===== src/rtl/div_mon_pkg.sv =====
// Shared types and default parameters for the divided-clock edge/period monitor.
package div_mon_pkg;

  localparam int DIV_MON_NCH      = 3;
  localparam int DIV_MON_PERIOD_W = 4;
  localparam int DIV_MON_LOCK_CNT = 2;

  typedef enum logic [1:0] {
    IDLE   = 2'd0,
    ARMED  = 2'd1,
    LOCKED = 2'd2
  } div_mon_state_e;

endpackage


===== src/rtl/div_mon_chan.sv =====
// One monitored divider channel: edge strobes, period counter, lock FSM and sticky error.
module div_mon_chan
  import div_mon_pkg::*;
#(
  parameter int PERIOD_W = DIV_MON_PERIOD_W,
  parameter int LOCK_CNT = DIV_MON_LOCK_CNT
) (
  input  logic                clk,
  input  logic                reset,
  input  logic                div_i,
  input  logic [PERIOD_W-1:0] exp_period_i,
  input  logic                err_clr_i,
  output logic                rise_o,
  output logic                fall_o,
  output logic                lock_o,
  output logic                err_o,
  output logic [PERIOD_W-1:0] last_period_o
);

  localparam logic [PERIOD_W-1:0] CNT_MAX  = {PERIOD_W{1'b1}};
  localparam logic [PERIOD_W:0]   ONE_W    = {{PERIOD_W{1'b0}}, 1'b1};
  localparam logic [2:0]          GOOD_MAX = 3'(LOCK_CNT);

  div_mon_state_e      state_q, state_d;
  logic                prev_q;
  logic [PERIOD_W-1:0] cnt_q, cnt_d;
  logic [2:0]          good_q, good_d;
  logic [PERIOD_W-1:0] last_q, last_d;
  logic                rise_q, fall_q, lock_q, err_q;
  logic                lock_d, err_d;
  logic                rise_s, fall_s, err_set_s;
  logic [PERIOD_W:0]   meas_w_s;
  logic [PERIOD_W-1:0] meas_s;

  // Next-state logic for edge detect, counter, FSM and sticky error
  always_comb begin
    rise_s    = div_i & ~prev_q;
    fall_s    = ~div_i & prev_q;
    state_d   = state_q;
    good_d    = good_q;
    last_d    = last_q;
    err_set_s = 1'b0;

    if (rise_s) begin
      cnt_d = '0;
    end else if (cnt_q != CNT_MAX) begin
      cnt_d = cnt_q + ONE_W[PERIOD_W-1:0];
    end else begin
      cnt_d = cnt_q;
    end

    // Period is counted rise-to-rise; the extra bit catches the saturated case.
    meas_w_s = {1'b0, cnt_q} + ONE_W;
    if (meas_w_s[PERIOD_W]) begin
      meas_s = CNT_MAX;
    end else begin
      meas_s = meas_w_s[PERIOD_W-1:0];
    end

    case (state_q)
      IDLE: begin
        if (rise_s) begin
          state_d = ARMED;
          good_d  = 3'd0;
        end else begin
          state_d = IDLE;
        end
      end
      ARMED, LOCKED: begin
        if (rise_s) begin
          last_d = meas_s;
          if (meas_s == exp_period_i) begin
            if (good_q == GOOD_MAX) begin
              good_d = good_q;
            end else begin
              good_d = good_q + 3'd1;
            end
            if (good_d == GOOD_MAX) begin
              state_d = LOCKED;
            end else begin
              state_d = state_q;
            end
          end else begin
            good_d    = 3'd0;
            state_d   = ARMED;
            err_set_s = 1'b1;
          end
        end else if (cnt_q == CNT_MAX) begin
          good_d    = 3'd0;
          state_d   = IDLE;
          err_set_s = 1'b1;
        end else begin
          state_d = state_q;
        end
      end
      default: begin
        state_d = IDLE;
        good_d  = 3'd0;
      end
    endcase

    // A new error outranks a simultaneous clear.
    if (err_set_s) begin
      err_d = 1'b1;
    end else if (err_clr_i) begin
      err_d = 1'b0;
    end else begin
      err_d = err_q;
    end

    lock_d = (state_d == LOCKED);
  end

  // State and output registers
  always_ff @(posedge clk) begin
    if (reset) begin
      state_q <= IDLE;
      prev_q  <= 1'b0;
      cnt_q   <= '0;
      good_q  <= 3'd0;
      last_q  <= '0;
      rise_q  <= 1'b0;
      fall_q  <= 1'b0;
      lock_q  <= 1'b0;
      err_q   <= 1'b0;
    end else begin
      state_q <= state_d;
      prev_q  <= div_i;
      cnt_q   <= cnt_d;
      good_q  <= good_d;
      last_q  <= last_d;
      rise_q  <= rise_s;
      fall_q  <= fall_s;
      lock_q  <= lock_d;
      err_q   <= err_d;
    end
  end

  assign rise_o        = rise_q;
  assign fall_o        = fall_q;
  assign lock_o        = lock_q;
  assign err_o         = err_q;
  assign last_period_o = last_q;

endmodule


===== src/rtl/div_edge_monitor.sv =====
// Edge detector and period checker for NCH divided clocks; one channel instance per bit.
module div_edge_monitor
  import div_mon_pkg::*;
#(
  parameter int NCH      = DIV_MON_NCH,
  parameter int PERIOD_W = DIV_MON_PERIOD_W,
  parameter int LOCK_CNT = DIV_MON_LOCK_CNT
) (
  input  logic                    clk,
  input  logic                    reset,
  input  logic [NCH-1:0]          div_in,
  input  logic [NCH*PERIOD_W-1:0] exp_period,
  input  logic                    err_clr,
  output logic [NCH-1:0]          rise,
  output logic [NCH-1:0]          fall,
  output logic [NCH-1:0]          lock,
  output logic [NCH-1:0]          err,
  output logic [NCH*PERIOD_W-1:0] last_period
);

  for (genvar g = 0; g < NCH; g++) begin : g_chan
    div_mon_chan #(
      .PERIOD_W(PERIOD_W),
      .LOCK_CNT(LOCK_CNT)
    ) u_chan (
      .clk          (clk),
      .reset        (reset),
      .div_i        (div_in[g]),
      .exp_period_i (exp_period[g*PERIOD_W +: PERIOD_W]),
      .err_clr_i    (err_clr),
      .rise_o       (rise[g]),
      .fall_o       (fall[g]),
      .lock_o       (lock[g]),
      .err_o        (err[g]),
      .last_period_o(last_period[g*PERIOD_W +: PERIOD_W])
    );
  end

endmodule


===== config.mk =====
export PLATFORM = asap7
export DESIGN_NAME = div_edge_monitor
export DESIGN_NICKNAME = d
export VERILOG_FILES = /design/src/rtl/div_mon_pkg.sv /design/src/rtl/div_mon_chan.sv /design/src/rtl/div_edge_monitor.sv
export SDC_FILE = /design/constraint.sdc
export NUM_CORES = 1
export LEC_CHECK = 0
export BUFFER_PORTS_ARGS = -buffer_cell BUFx2_ASAP7_75t_R
export CAP_MARGIN = 20
export CORE_MARGIN = 1.2
export CORE_UTILIZATION = 48
export CORNER = BC
export DETAILED_ROUTE_END_ITERATION = 8
export PLACE_DENSITY = 0.71
export SETUP_SLACK_MARGIN = 5.0
export SYNTH_ARGS = -nofsm -noshare
export SYNTH_HDL_FRONTEND = slang
export SYNTH_SLANG_ARGS = --single-unit

===== constraint.sdc =====
# times in ps, capacitances in fF
create_clock -name clk -period 342 [get_ports clk]
set_input_delay 34.2 -clock clk [delete_from_list [all_inputs] [get_ports clk]]
set_output_delay 34.2 -clock clk [all_outputs]
set_load 2 [all_outputs]

# ---- Word level (Yosys, flattened, before mapping)
# Cells that the tools add are included.
dict set report totals {
  regBits 54
  inputBits 18
  elab_cells 160
}
dict set report op_classes {
  n_addsub 9
  eq_ne 30
  mux 64
  bitwise_logic 12
  reduce_logical 18
}
# op count
set ops {}
lappend ops {{3-bit two-way mux} 24}
lappend ops {{2-bit two-way mux} 12}
lappend ops {{1-bit two-way mux} 19}
lappend ops {{3-bit by 2-bit == test with 1-bit output, second input constant} 6}
lappend ops {{3-bit one-hot mux with 2 select lines} 3}
lappend ops {{4-bit by 1-bit adder with 5-bit output, second input constant} 3}
lappend ops {{4-bit by 1-bit adder with 4-bit output, second input constant} 3}
lappend ops {{2-bit == test, second input constant} 6}
lappend ops {{4-bit == test} 3}
lappend ops {{4-bit == test, second input constant} 3}
lappend ops {{4-bit two-way mux} 3}
lappend ops {{4-bit inequality test, second input constant} 3}
lappend ops {{2-bit one-hot mux with 2 select lines} 3}
lappend ops {{2-bit AND reduction} 6}
lappend ops {{2-bit OR reduction} 6}
lappend ops {{3-bit by 1-bit adder with 3-bit output, second input constant} 3}
lappend ops {{3-bit by 1-bit inequality test with 1-bit output, second input constant} 3}
lappend ops {{1-bit AND} 6}
lappend ops {{2-bit by 1-bit == test with 1-bit output, second input constant} 3}
lappend ops {{2-bit logical NOT} 3}
lappend ops {{2-bit by 1-bit inequality test with 1-bit output, second input constant} 3}
lappend ops {{1-bit NOT} 6}
lappend ops {{2-bit nonzero test} 3}

# ---- Logic depth before layout (Yosys ltp)
# Gate-level depths: netlist (run 1).
dict set report depth {
  depth_word 12
  depth_mapped 8
  mapped_depth_nobuf 6
}

# ---- Hierarchy
# Synthesis (run 1) repeated with hierarchy kept, for this count alone.
dict set report unflattened {
  cells_unflattened 357
  area_unflattened_um2 44.221
}
# mod instances cells_each area_each_um2
set by_module_without_submodules {}
lappend by_module_without_submodules {div_mon_chan 3 119 14.740}

# ---- Least setup slack after synthesis (run 1)
# OpenSTA, ideal clock, no wires.
dict set report synth_path {
  path_type {reg-to-reg}
  start {register g_chan[2].u_chan.cnt_q[2]}
  end {register g_chan[2].u_chan.good_q[2]}
  setup_time_ps 9.1
  arrival_time_ps 205.5
  required_ps 332.9
  path_slack_ps 127.4
  path_stages_with_launch 8
  path_buffers 1
  cell_sequence {DFFHQNx1 -> BUFx6f -> OR4x2 -> AND3x2 -> OA21x2 -> OA211x2 -> OA211x2 -> AO221x2}
}
dict set report synth_via {
  elab_chain_cells 6
  elab_cells_between_ends 9
  classes_between {1 x add/sub; 3 x eq/ne; 4 x mux; 1 x reduce/logical}
}
# item line_no
set synth_rtl {}
lappend synth_rtl {{from (decl)} div_mon_chan.sv:26} ;# logic [PERIOD_W-1:0] cnt_q, cnt_d;
lappend synth_rtl {{from (signal assigned)} div_mon_chan.sv:129} ;# cnt_q <= cnt_d;
lappend synth_rtl {{4-bit by 1-bit adder with 5-bit output} div_mon_chan.sv:53} ;# meas_w_s = {1'b0, cnt_q} + ONE_W;
lappend synth_rtl {{4-bit two-way mux} div_mon_chan.sv:54} ;# if (meas_w_s[PERIOD_W]) begin
lappend synth_rtl {{4-bit == test} div_mon_chan.sv:72} ;# if (meas_s == exp_period_i) begin
lappend synth_rtl {{3-bit two-way mux} div_mon_chan.sv:72}
lappend synth_rtl {{3-bit two-way mux} div_mon_chan.sv:70} ;# if (rise_s) begin
lappend synth_rtl {{3-bit one-hot mux with 2 select lines} div_mon_chan.sv:60} ;# case (state_q)
lappend synth_rtl {{to (signal assigned)} div_mon_chan.sv:130} ;# good_q <= good_d;
lappend synth_rtl {{to (decl)} div_mon_chan.sv:27} ;# logic [2:0] good_q, good_d;
# Several ways; a longest one is shown, not always the timed one.
# A chain may end at the register's enable or synchronous reset.

# ---- Final worst setup path (run 1)
# Same ends and word-level chain as after synthesis.

==> flow_results.org, run 1 <==
** Pwr
- Leakage component of the power :: 29.41 nW
- The internal portion of the total power is 0.3421 mW.
- Reported net switching power :: 0.1311 mW
- The share of total power dissipated in the clock network is 30.4%.
- Worst IR drop on VDD :: 2.786 mV
- Sequential share of power :: 52.2%
- Power spread over the standard cell area amounts to 10130 nW/um2.
- In this run switching power makes up 27.71% of total power.
- Combinational logic burns 17.4% of the power.

** Final layout
- The repair_antennas step left the layout with diodes totalling 0.
- Final instance area :: 46.71 um2
- Post-Route Utilization :: 54.47%
- Compared with the post-synthesis result, the final layout area differs by 9.802%.
- Cells with a size suffix above 1 make up a little over a third of the layout.
- Count of nets after finishing :: 400
- Layout Cells excl Fill :: 451

** Setup path
- Critical path data required time :: 386 ps
- Setup Crit Path Kind :: reg -> reg
- Crit Path Max Fanout :: 10
- The setup check on the worst reg-to-reg path leaves a slack of 113 ps.
- Critical path endpoint category :: flip-flop
- The worst setup path is launched from a flip-flop.
- Origin of the critical flop-to-flop path :: g_chan[2].u_chan.cnt_q[2]
- Worst r2r dst :: g_chan[2].u_chan.good_q[2]
- At the worst endpoint, the arrival time is 273 ps.
- Counting cells, the worst reg-to-reg path comes to 6.

** Yosys
- Of all cell types, the one taking the most synthesized area is DFFHQNx1_ASAP7_75t_R.
- Portion of the post-synthesis area used by sequential elements :: 34.96%
- By area the synthesized netlist is led by DFFHQNx1_ASAP7_75t_R, OA211x2_ASAP7_75t_R, AND2x2_ASAP7_75t_R.
- The synthesized netlist contains 32 unique library cells.
- Post-Synthesis Mean Instance Area :: 0.1185 um2
- Most common cell in the netlist :: INVx1_ASAP7_75t_R
- In this run the biggest area consumer among cell types represents between 30% and 40% of the synthesized area.
- Synthesis inferred 51 register bits.
- For this run, the number of Yosys warnings is 1.
- Share of flip-flops with an asynchronous set or reset :: 0%
- In the synthesized netlist the dominant register cell turns out to be DFFHQNx1_ASAP7_75t_R.
- Synthesized netlist net count :: 377
- By count the netlist is led by INVx1_ASAP7_75t_R, DFFHQNx1_ASAP7_75t_R, AND2x2_ASAP7_75t_R.
- Count of mapped cells out of synthesis :: roughly 360
- Post-synthesis cell area :: between 40 and 50 um2

** Min path
- Hold Startpoint :: div_in[0]
- HP Class :: in -> reg
- The worst hold path passes through 2 cells.
- Hold path endpoint :: g_chan[0].u_chan.rise_o

** Place
- Pre-CTS WS :: about 110 ps
- Routability-driven placement finished with a final weighted congestion of 0.5697.
- The HPWL after detailed placement is approximately 540 um.
- In this run the cell area measured after placement is between 40 and 50 um2.
- Inst Count DP :: 443
- Port bufs :: 41

** Floorplanning
- For this configuration, the core starts out at a cell density of 49.61%.
- Die ar. :: 139.6 um2
- The floorplan step set the die width to 11.81 um.
- From bottom edge to top edge, the die measures 11.81 um.
- Std-Cell Core Area :: 85.76 um2
- Number of I/O pins :: 42
- Row count :: 34

** STA
- At the pin with the least slew margin, the transition time is 96.99 ps.
- Between clock sinks in the finished design, the worst skew comes to 4.649 ps.
- Total count of hold-check failures in the final report :: 0
- Across all setup checks in the final design, the least slack found is approximately 110 ps.
- Setup-violating endpoint count in the final report :: 0
- Final critical delay including setup and external delays :: about 230 ps
- Highest clock rate :: 4.375 GHz
- Of the available clock period, the critical path in the final layout requires 66.84%.
- Setup repair after global routing missed its margin :: false
- Headroom to the max-slew limit came out at 69.69%.
- Max-slew violation count :: 0
- Setup TNS Final :: 0 ps

** Routing
- Number of DRC markers after the initial detailed-route iteration :: 77
- In the routed design, unresolved DRC markers number 0.
- Across all layers, the routed design uses 2947 vias.
- After detailed routing, the number of vias per cell comes to 6.534.
- Once detail routing completed, the nets flagged for antenna violations numbered 0.
- Before antenna repair, the detailed router went through 4 iterations.
- After detailed routing, the average wire length per cell comes to 1.563 um.
- Wires add up to 705 um.

** Clock tree
- For the worst-skew pair, the clock arrives at the later sink with an insertion delay of 43 ps.
- CTS clock-pin slew for the worst setup and hold paths :: 38 ps
- In this run the number of H-tree levels came out at 2.
- Clock tree synthesis selected as its root buffer the cell BUFx2_ASAP7_75t_R.
- Post_cts resized :: 0
- Number of clock sinks :: 51
- In this run, CTS created clock tree buffers numbering 5.
- Count of hold-fix buffers inserted at cts :: 0
- Bufs on Longest Clock Path :: 2
- Post-CTS setup repair buffer count :: 0
- TritonCTS clock tree :: built

** Global routing
- For this run, the total global-route usage over all layers was measured as between 6 and 7%.
- Total gr overflow :: 0
- Via count of the first global-routing pass :: 2782
- Entering global routing, the biggest net connects 20 pins.
- Global-route wire length before repair :: about 1.2 mm

** Status
- Result of the run :: complete, no violations

** Job
- Max-cap violations in this run came to 0.
per-layer routing:
layer / track usage [%] / vias to the layer above / routed length [um]
M3: 12.50 / 131 / 329
M2: 14.78 / 1538 / 303
M6: 0 / 0 / 0
M7: 0 / - / 0
M5: 1.554 / 0 / 21
M1: - / 1250 / -
M4: 2.083 / 28 / 50
registers in the layout, indices dropped and copies added (netlist names):
register                     cells
g_chan.u_chan.fall_o             3
g_chan.u_chan.rise_o             3
g_chan.u_chan.err_o              3
g_chan.u_chan.cnt_q             12
g_chan.u_chan.good_q             9
g_chan.u_chan.state_q            6
g_chan.u_chan.prev_q             3
g_chan.u_chan.last_period_o     12
worst max-delay path by stage:
stage | start | endpoint | slack [ps] | depth (start not counted)
after floorplan | g_chan[2].u_chan.cnt_q[2] | g_chan[2].u_chan.good_q[2] | 127 | 7
after global placement | g_chan[2].u_chan.cnt_q[2] | g_chan[2].u_chan.good_q[2] | 115 | 6
after detailed placement | g_chan[2].u_chan.cnt_q[2] | g_chan[2].u_chan.good_q[2] | 113 | 6
after CTS | g_chan[2].u_chan.cnt_q[2] | g_chan[2].u_chan.good_q[2] | 115 | 6
after global routing | g_chan[2].u_chan.cnt_q[2] | g_chan[2].u_chan.good_q[2] | 110 | 6
final | g_chan[2].u_chan.cnt_q[2] | g_chan[2].u_chan.good_q[2] | 113 | 6
layout by cell type (no fill, tap or decap), types with 2 or more instances in the layout:
| master | Yosys | layout |
|---|---|---|
| AND3x1_ASAP7_75t_R | 25 | 25 |
| INVx1_ASAP7_75t_R | 53 | 53 |
| OA211x2_ASAP7_75t_R | 23 | 23 |
| MAJx2_ASAP7_75t_R | 3 | 3 |
| BUFx2_ASAP7_75t_R | 21 | 46 |
| OR3x1_ASAP7_75t_R | 6 | 6 |
| XOR2x2_ASAP7_75t_R | 10 | 10 |
| AO21x1_ASAP7_75t_R | 25 | 25 |
| NAND2x1_ASAP7_75t_R | 26 | 26 |
| OA21x2_ASAP7_75t_R | 15 | 15 |
| AND4x1_ASAP7_75t_R | 3 | 3 |
| OR2x2_ASAP7_75t_R | 5 | 5 |
| OR5x1_ASAP7_75t_R | 2 | 2 |
| AO32x1_ASAP7_75t_R | 9 | 9 |
| AO22x1_ASAP7_75t_R | 2 | 2 |
| AOI21x1_ASAP7_75t_R | 8 | 8 |
| DFFHQNx1_ASAP7_75t_R | 51 | 51 |
| AOI211x1_ASAP7_75t_R | 2 | 2 |
| NOR2x1_ASAP7_75t_R | 23 | 23 |
| OAI21x1_ASAP7_75t_R | 3 | 3 |
| OR4x1_ASAP7_75t_R | 4 | 4 |
| AND2x2_ASAP7_75t_R | 27 | 27 |
cells by family (layout without fill, tap and decap cells):
| family | Yosys count | count (layout) | synth area share (%) |
|---|---|---|---|
| AO/OA/AOI/OAI | 93 | 93 | 24.23 |
| XOR/XNOR | 10 | 10 | 3.770 |
| adder cells (fa/ha/maj) | 3 | 3 | 0.9253 |
| buffers and inverters | 79 | 103 | 10.35 |
| flip-flops | 51 | 51 | 34.96 |
| AND/OR/NAND/NOR | 123 | 123 | 25.77 |
stage by stage:
stage | hold WS (ps) | total power [mW]
2_1_floorplan | 34.21 | 0.3220
3_3_place_gp | 40.37 | 0.3374
3_5_place_dp | 40.93 | 0.3381
4_1_cts | 2.540 | 0.4761
5_1_grt | 1.665 | 0.4871
6_report | 4.230 | 0.4733
cell type report:
| type | instances | area [um2] |
|---|---|---|
| tap | 68 | 1.983 |
| fill | 486 | 39.05 |
| inverter | 53 | 2.318 |
| clock inverter | 2 | 0.3937 |
| timing repair buffer | 42 | 3.076 |
| clock buffer | 6 | 0.8019 |
| sequential | 51 | 14.87 |
| multi-input combinational | 229 | 23.27 |
worst max-delay path: stages, from the launching register on:
cell and delay (ps):
DFFHQNx1_ASAP7_75t_R 63, OR4x2_ASAP7_75t_R 47, AND3x2_ASAP7_75t_R 20, OA21x2_ASAP7_75t_R 16, OA211x2_ASAP7_75t_R 30, OA211x2_ASAP7_75t_R 27, AO221x2_ASAP7_75t_R 25
power groups by stage:
stage	logic (mW)	clock network, mW	registers, mW
global route	0.0869	0.152	0.248
finish	0.0825	0.144	0.247
floorplan	0.0701	0	0.252
CTS	0.0829	0.146	0.247
detailed placement	0.0826	0	0.255
global placement	0.0821	0	0.255
No activity file was read; power rests on OpenSTA's default activity.
==> run 2: changes to the inputs <==
Clock period 342 ps to 230 ps, I/O delays scaled along.
==> run 2 against run 1 <==
Compared with the run above:
- flip-flop and latch count did not move
- routed wire length rose by 1.8%
- global-route usage is 0.13 points higher
- final cell count grew 3.8%
- maximum frequency up 5.8%
- clock skew decreased by 0.37 ps
- non-clock buffer count is 17 higher
- die area unchanged
- critical path depth did not move
- count of clock-buffer cells in the layout rose by 1
- combinational power up 60%
==> flow_results.org, run 2 (same netlist as run 1, synthesis figures left out) <==
** Global routing
- Global-route wire length before repair :: 1.220 mm (was 1.194 mm)
- The maximum number of pins on one net before global-route repair was 21 (was 20).
- Via count of the first global-routing pass :: 2931 (was 2782)
- The overall global routing resource usage is 6.466% (was 6.338%).
- The total congestion overflow was 0 (unchanged).

** Clock tree
- CTS clock-pin slew for the worst setup and hold paths :: 37 ps (was 38 ps)
- Bufs on Longest Clock Path :: 2 (unchanged)
- The master cell of the clock root buffer was BUFx2_ASAP7_75t_R (unchanged).
- The number of buffers created by CTS came to 5 (unchanged).
- H-tree levels :: 2 (unchanged)
- Clock latency on the worst-skew pair :: 43 ps (about the same)
- The CTS tree is built (unchanged).
- The number of resized instances in the post-cts repair step came to 0 (unchanged).
- Post-CTS setup repair buffer count :: 0 (unchanged)
- Count of hold-fix buffers inserted at cts :: 3 (was 0)
- Number of clock sinks :: 51 (unchanged)

** Place
- The instance area at placement is 46.74 um2 (was 45.52 um2).
- Port bufs :: 41 (unchanged)
- Pre-CTS WS :: 13.86 ps (was 113.0 ps)
- The HPWL reported at the end of detailed placement came to 565.2 um (was 543 um).
- Final weighted congestion in routability-driven placement :: 0.5419 (was 0.5697)

** Floorplanning
- Die boundary width :: 11.81 um (unchanged)
- Row count :: 34 (unchanged)
- The chip height is 11.81 um (unchanged).
- The full die area is 139.6 um2 (unchanged).
- Number of I/O pins :: 42 (unchanged)
- The initial standard-cell utilization of the core was 49.61% (unchanged).
- The area of the core came to 85.76 um2 (unchanged).

** Setup path
- Critical path data required time :: 273 ps (was 386 ps)
- Crit path top cell by count :: OA211x2_ASAP7_75t_R (unchanged)
- Critical Path Source :: g_chan[1].u_chan.cnt_q[1] (was g_chan[2].u_chan.cnt_q[2])
- Max stage delay cell, worst path :: DFFHQNx1_ASAP7_75t_R (unchanged)
- List of cells traversed by the critical path :: OA31x2 > AOI22x1 > OA211x2 > OA211x2 > OA211x2 > OA21x2 (was OR4x2 > AND3x2 > OA21x2 > OA211x2 > OA211x2 > AO221x2)
- Critical path arrival :: 259 ps (was 273 ps)
- The peak per-stage delay on the critical path was 63 ps (about the same).
- The register-to-register setup slack is 14 ps (was 113 ps).
- The critical path capture point type is a flip-flop (unchanged).
- The type of the worst setup path is reg -> reg (unchanged).
- Kind of cell with the highest combined delay on the critical path :: compound AO/OA/AOI/OAI gates (unchanged)
- Crit Path Max Fanout :: 10 (unchanged)
- Startpoint kind of the worst setup timing path :: flip-flop (unchanged)
- The sum of buffers and inverters on the critical path was 0 (unchanged).
- Origin of the critical flop-to-flop path :: g_chan[1].u_chan.cnt_q[1] (was g_chan[2].u_chan.cnt_q[2])

** STA
- Setup repair after global routing missed its margin :: false (unchanged)
- The minimum period implied by the final worst setup slack is 216.1 ps (was 228.6 ps).
- The number of hold violations in the final report was 0 (unchanged).
- Slew at the pin closest to its max-slew limit :: 97.88 ps (was 96.99 ps)
- The fmax is 4.628 GHz (was 4.375 GHz).
- Max-slew violation count :: 0 (unchanged)
- The total setup violations reported at the end of the flow was 0 (unchanged).
- Post-route clock skew :: 4.274 ps (was 4.649 ps)
- The relative max-transition margin was 69.41% (was 69.69%).
- Final worst-path setup slack :: 13.95 ps (was 113.4 ps)
- The post-route clock period utilization is 93.94% (was 66.84%).
- Worst slack on hold paths :: 5.213 ps (was 4.230 ps)
- The sum of negative setup slack is 0 ps (unchanged).

** Min path
- Hold Startpoint :: div_in[0] (unchanged)
- The type of the most critical hold path was in -> reg (unchanged).

** Status
- Result of the run: complete, no violations (unchanged).

** Routing
- Routed wire per std cell :: 1.534 um (was 1.563 um)
- The first-pass iteration count of the detailed router came to 4 (unchanged).
- The number of DRC violations after detailed routing was 0 (unchanged).
- The number of design-rule violations left by the first detailed-router iteration is 109 (was 77).
- Total number of vias :: 3063 (was 2947)
- Total routed wirelength :: 718 um (was 705 um)
- Count of antenna-violating nets left after detailed routing :: 0 (unchanged)
- DR vias/cell :: 6.545 (was 6.534)

** Final layout
- The most common cell after layout, fill and taps aside is INVx1_ASAP7_75t_R (unchanged).
- The signed area change from the synthesized netlist to the final layout is 12.78% (was 9.802%).
- Share of cells above drive strength 1 :: 39.00% (was 36.29%)
- Final instance area :: 47.98 um2 (was 46.71 um2)
- The number of nets in the final layout was 417 (was 400).
- The total inserted antenna cells was 0 (unchanged).
- Most used cells in the layout excluding fill and tap cells: INVx1_ASAP7_75t_R, DFFHQNx1_ASAP7_75t_R, BUFx2_ASAP7_75t_R (unchanged).

** Job
- Max-cap violations :: 0 (unchanged)

** Pwr
- The worst-case vdd ir drop is 4.563 mV (was 2.786 mV).
- Leakage component of the power :: 31.30 nW (was 29.41 nW)
- The total power per unit cell area is 14870 nW/um2 (was 10130 nW/um2).
==> run 2: cell types whose count changed in the layout (fill, tap and decap cells not counted), sizes merged <==
| cell | before | now |
|---|---|---|
| BUF | 48 | 66 |
| CKINVDC | 1 | 0 |
==> run 2: path summary, 6_finish.rpt <==
check	cells past startpoint	endpoint
max	6	g_chan[1].u_chan.good_q[1]
min	3	g_chan[0].u_chan.rise_o
max reg2reg	6	g_chan[1].u_chan.good_q[1]
min reg2reg	1	g_chan[0].u_chan.last_period_o[3]
==> run 2: worst reg2reg max path, delay by kind of cell, from the launching register on <==
kind | cells | stage delay [ps]
AO/OA/AOI/OAI | 6 | 153
flip-flops | 1 | 63
==> run 2: per-layer routing <==
metal / track usage (%) / up-vias / wire length [um]
M1: - / 1284 / -
M2: 14.92 / 1621 / 304
M3: 12.76 / 128 / 338
M4: 2.054 / 30 / 48
M5: 1.823 / 0 / 26
M6: 0 / 0 / 0
M7: 0 / - / 0
==> run 2: cell type report <==
cell class / instances / area (um2)
clock buffer: 7 / 0.9185
clock inverter: 1 / 0.1021
fill: 450 / 37.78
inverter: 53 / 2.318
multi-input combinational: 229 / 23.27
sequential: 51 / 14.87
tap: 68 / 1.983
timing repair buffer: 59 / 4.520
==> run 2: stage by stage <==
stage          util (%)  power [mW]  instances
2_1_floorplan         -      0.4788        359
3_3_place_gp      54.51      0.5067        457
3_5_place_dp      54.51      0.5076        457
4_1_cts           55.95      0.7168        468
5_1_grt           55.95      0.7319        468
6_report          55.95      0.7137        468
==> run 2: power by group <==
group          internal, mW  switching [mW]
sequential            0.352          0.0122
combinational        0.0662          0.0658
clock                 0.103           0.115
==> run 3: changes to the inputs <==
Settings changed: BUFFER_PORTS_ARGS -buffer_cell BUFx2_ASAP7_75t_R to -buffer_cell BUFx3_ASAP7_75t_R, CORE_ASPECT_RATIO from default to 1.75.
==> run 3 against run 2 <==
Compared with the run above:
- die area up 1.3%
- global-route usage up 0.18 points
- final cell count up 4.1%
- count of clock-buffer cells in the layout up 1
- non-clock buffer count down 3
- critical path type unchanged
==> flow_results.org, run 3 (same netlist as run 1, synthesis figures left out) <==
** Min path
- The type of the most critical hold path is in -> reg (unchanged).

** Routing
- The number of vias after detailed routing came to 3123 (was 3063).
- The first-pass iteration count of the detailed router is 2 (was 4).
- Count of antenna-violating nets left after detailed routing :: 0 (unchanged)
- DR vias/cell :: 6.413 (was 6.545)
- Routed wire per std cell :: 1.530 um (was 1.534 um)
- The total routed wirelength was 745 um (was 718 um).
- # DRC :: 0 (unchanged)
- Number of DRC markers after the initial detailed-route iteration :: 55 (was 109)

** Global routing
- Total routing resource utilization after global routing :: 6.642% (was 6.466%)
- The global-route M4 utilization is 1.992% (was 2.054%).
- Global-route track usage on M3 :: 14.83% (was 12.76%)
- Via count of the first global-routing pass :: 3005 (was 2931)
- The most crowded layer after global routing was M3 (was M2).
- The total congestion overflow came to 0 (unchanged).
- Global-route wire length before repair :: 1.254 mm (was 1.220 mm)
- The maximum number of pins on one net before global-route repair came to 22 (was 21).
- M2 routing resource usage after global routing :: 12.76% (was 14.92%)

** STA
- The number of pins exceeding their max-slew limit in the final report was 0 (unchanged).
- Slew at the pin closest to its max-slew limit :: 80.46 ps (was 97.88 ps)
- The minimum period implied by the final worst setup slack is 214.3 ps (was 216.1 ps).
- The setup skew after layout came to 2.540 ps (was 4.274 ps).
- The post-route clock period utilization was 93.15% (was 93.94%).
- Worst slack on hold paths :: 2.474 ps (was 5.213 ps)
- The sum of negative setup slack came to 0 ps (unchanged).
- Highest clock rate :: 4.667 GHz (was 4.628 GHz)
- The total setup violations reported at the end of the flow was 0 (unchanged).
- Total count of hold-check failures in the final report :: 0 (unchanged)
- The relative max-transition margin was 74.86% (was 69.41%).
- Setup repair after global routing missed its margin: false (unchanged).
- The least setup slack across all paths after layout was 15.75 ps (was 13.95 ps).

** Clock tree
- Clock latency on the worst-skew pair :: 44 ps (was 43 ps)
- The master cell of the clock root buffer is BUFx4_ASAP7_75t_R (was BUFx2_ASAP7_75t_R).
- Number of clock sinks :: 51 (unchanged)
- H-tree levels :: 2 (unchanged)
- The number of buffers created by CTS was 5 (unchanged).
- The CTS tree is built (unchanged).
- The clock transition at the register clock pins on the worst setup and hold paths after CTS is 22 ps (was 37 ps).
- The number of resized instances in the post-cts repair step was 0 (unchanged).
- The maximum number of buffers from clock root to sink was 2 (unchanged).

** Setup path
- The critical path capture point type is a flip-flop (unchanged).
- The largest fanout on the critical path was 10 (unchanged).
- The data arrival time of the critical path is 258 ps (was 259 ps).
- The type of the worst setup path is reg -> reg (unchanged).
- Critical path data required time :: 274 ps (was 273 ps)
- Startpoint kind of the worst setup timing path :: flip-flop (unchanged)
- The register-to-register setup slack was 16 ps (was 14 ps).

** Final layout
- Final instance area :: 49.24 um2 (was 47.98 um2)
- The most common cell after layout, fill and taps aside is INVx1_ASAP7_75t_R (unchanged).
- The signed area change from the synthesized netlist to the final layout came to 15.73% (was 12.78%).
- The area taken by multi-input logic gates was 23.27 um2 (unchanged).
- The number of nets in the final layout came to 414 (was 417).
- The share of post-route cells with drive strength above 1 was 38.54% (was 39.00%).
- ANT cells :: 0 (unchanged)
- The end-of-flow core utilization came to 57.29% (was 55.95%).
- Most used cells in the layout excluding fill and tap cells: INVx1_ASAP7_75t_R, DFFHQNx1_ASAP7_75t_R, BUFx3_ASAP7_75t_R (was INVx1_ASAP7_75t_R, DFFHQNx1_ASAP7_75t_R, BUFx2_ASAP7_75t_R).
- The count of filler cells inserted in the layout came to 501 (was 450).
- The storage element area was 14.87 um2 (unchanged).

** Pwr
- Logic gate share of total power :: 18.2% (was 18.5%)
- The net load switching power was 0.1881 mW (was 0.1930 mW).
- The leakage power is 32.35 nW (was 31.30 nW).
- Clock group share of total power :: 33.6% (was 30.5%)
- Power density cells :: 15330 nW/um2 (was 14870 nW/um2)
- Switching part of the total :: 24.92% (was 27.05%)
- Internal power of the cells :: 0.5667 mW (was 0.5206 mW)
- Sequential share of power :: 48.2% (was 51.0%)
- Worst IR drop on VDD :: 5.757 mV (was 4.563 mV)

** Place
- Placed standard-cell area :: 47.69 um2 (was 46.74 um2)
- Final weighted congestion in routability-driven placement :: 0.5453 (was 0.5419)
- The setup slack at placement is 15.28 ps (was 13.86 ps).
- The count of buffers from port buffering is 41 (unchanged).
- Post-DP HPWL :: 595.3 um (was 565.2 um)

** Status
- Result of the run: complete, no violations (unchanged).

** Floorplanning
- Die boundary height :: 14.85 um (was 11.81 um)
- The initial standard-cell utilization of the core came to 49.50% (was 49.61%).
- Die boundary width :: 9.516 um (was 11.81 um)
- The I/O pin total came to 42 (unchanged).
- The full die area came to 141.3 um2 (was 139.6 um2).
- Std-Cell Core Area :: 85.95 um2 (was 85.76 um2)
- The row count is 45 (was 34).

** Job
- Max-cap violations :: 0 (unchanged)
## run 3: through the flow
stage	std cells	total power [mW]
after floorplan	359	0.4788
after global placement	475	0.5122
after detailed placement	475	0.5131
after CTS	487	0.7594
after global routing	487	0.7741
final	487	0.7548
## run 3: power groups by stage
stage	registers, mW	logic [mW]	clock network (mW)
global route	0.365	0.143	0.266
CTS	0.364	0.138	0.258
detailed placement	0.377	0.136	0
global placement	0.377	0.135	0
floorplan	0.375	0.104	0
finish	0.364	0.137	0.254
## run 3: critical path, stage by stage (launching register included)
cell,delay (ps)
DFFHQNx1_ASAP7_75t_R,61
OA31x2_ASAP7_75t_R,35
AOI22x1_ASAP7_75t_R,8
OA211x2_ASAP7_75t_R,27
OA211x2_ASAP7_75t_R,33
OA211x2_ASAP7_75t_R,31
OA21x2_ASAP7_75t_R,17
## run 3: area by class of cell
type | instances | area share, %
Clock buffer | 8 | 2.547
Inverter | 53 | 4.708
Multi-Input combinational cell | 229 | 47.26
Sequential cell | 51 | 30.20
Tap cell | 90 | 5.330
Timing Repair Buffer | 56 | 9.950
## run 3: metal layers
metal	share of wire (%)	wire length (um)
M2	36	265
M3	55	407
M4	6.0	45
M5	3.5	26
M6	0	0
M7	0	0
## run 3: timing repair
action / 4_1_cts / 5_1_grt
setup endpoints to repair: 0 / 0
hold buffers: 4 / 0
endpoints found under the hold margin: 12 / 0
setup buffers: 0 / 0
## run 3: final timing paths
path,startpoint,end,cells past startpoint
min reg2reg,g_chan[0].u_chan.last_period_o[0],g_chan[0].u_chan.last_period_o[0],1
max,g_chan[1].u_chan.cnt_q[1],g_chan[1].u_chan.good_q[1],6
max reg2reg,g_chan[1].u_chan.cnt_q[1],g_chan[1].u_chan.good_q[1],6
min,err_clr,g_chan[1].u_chan.err_o,3
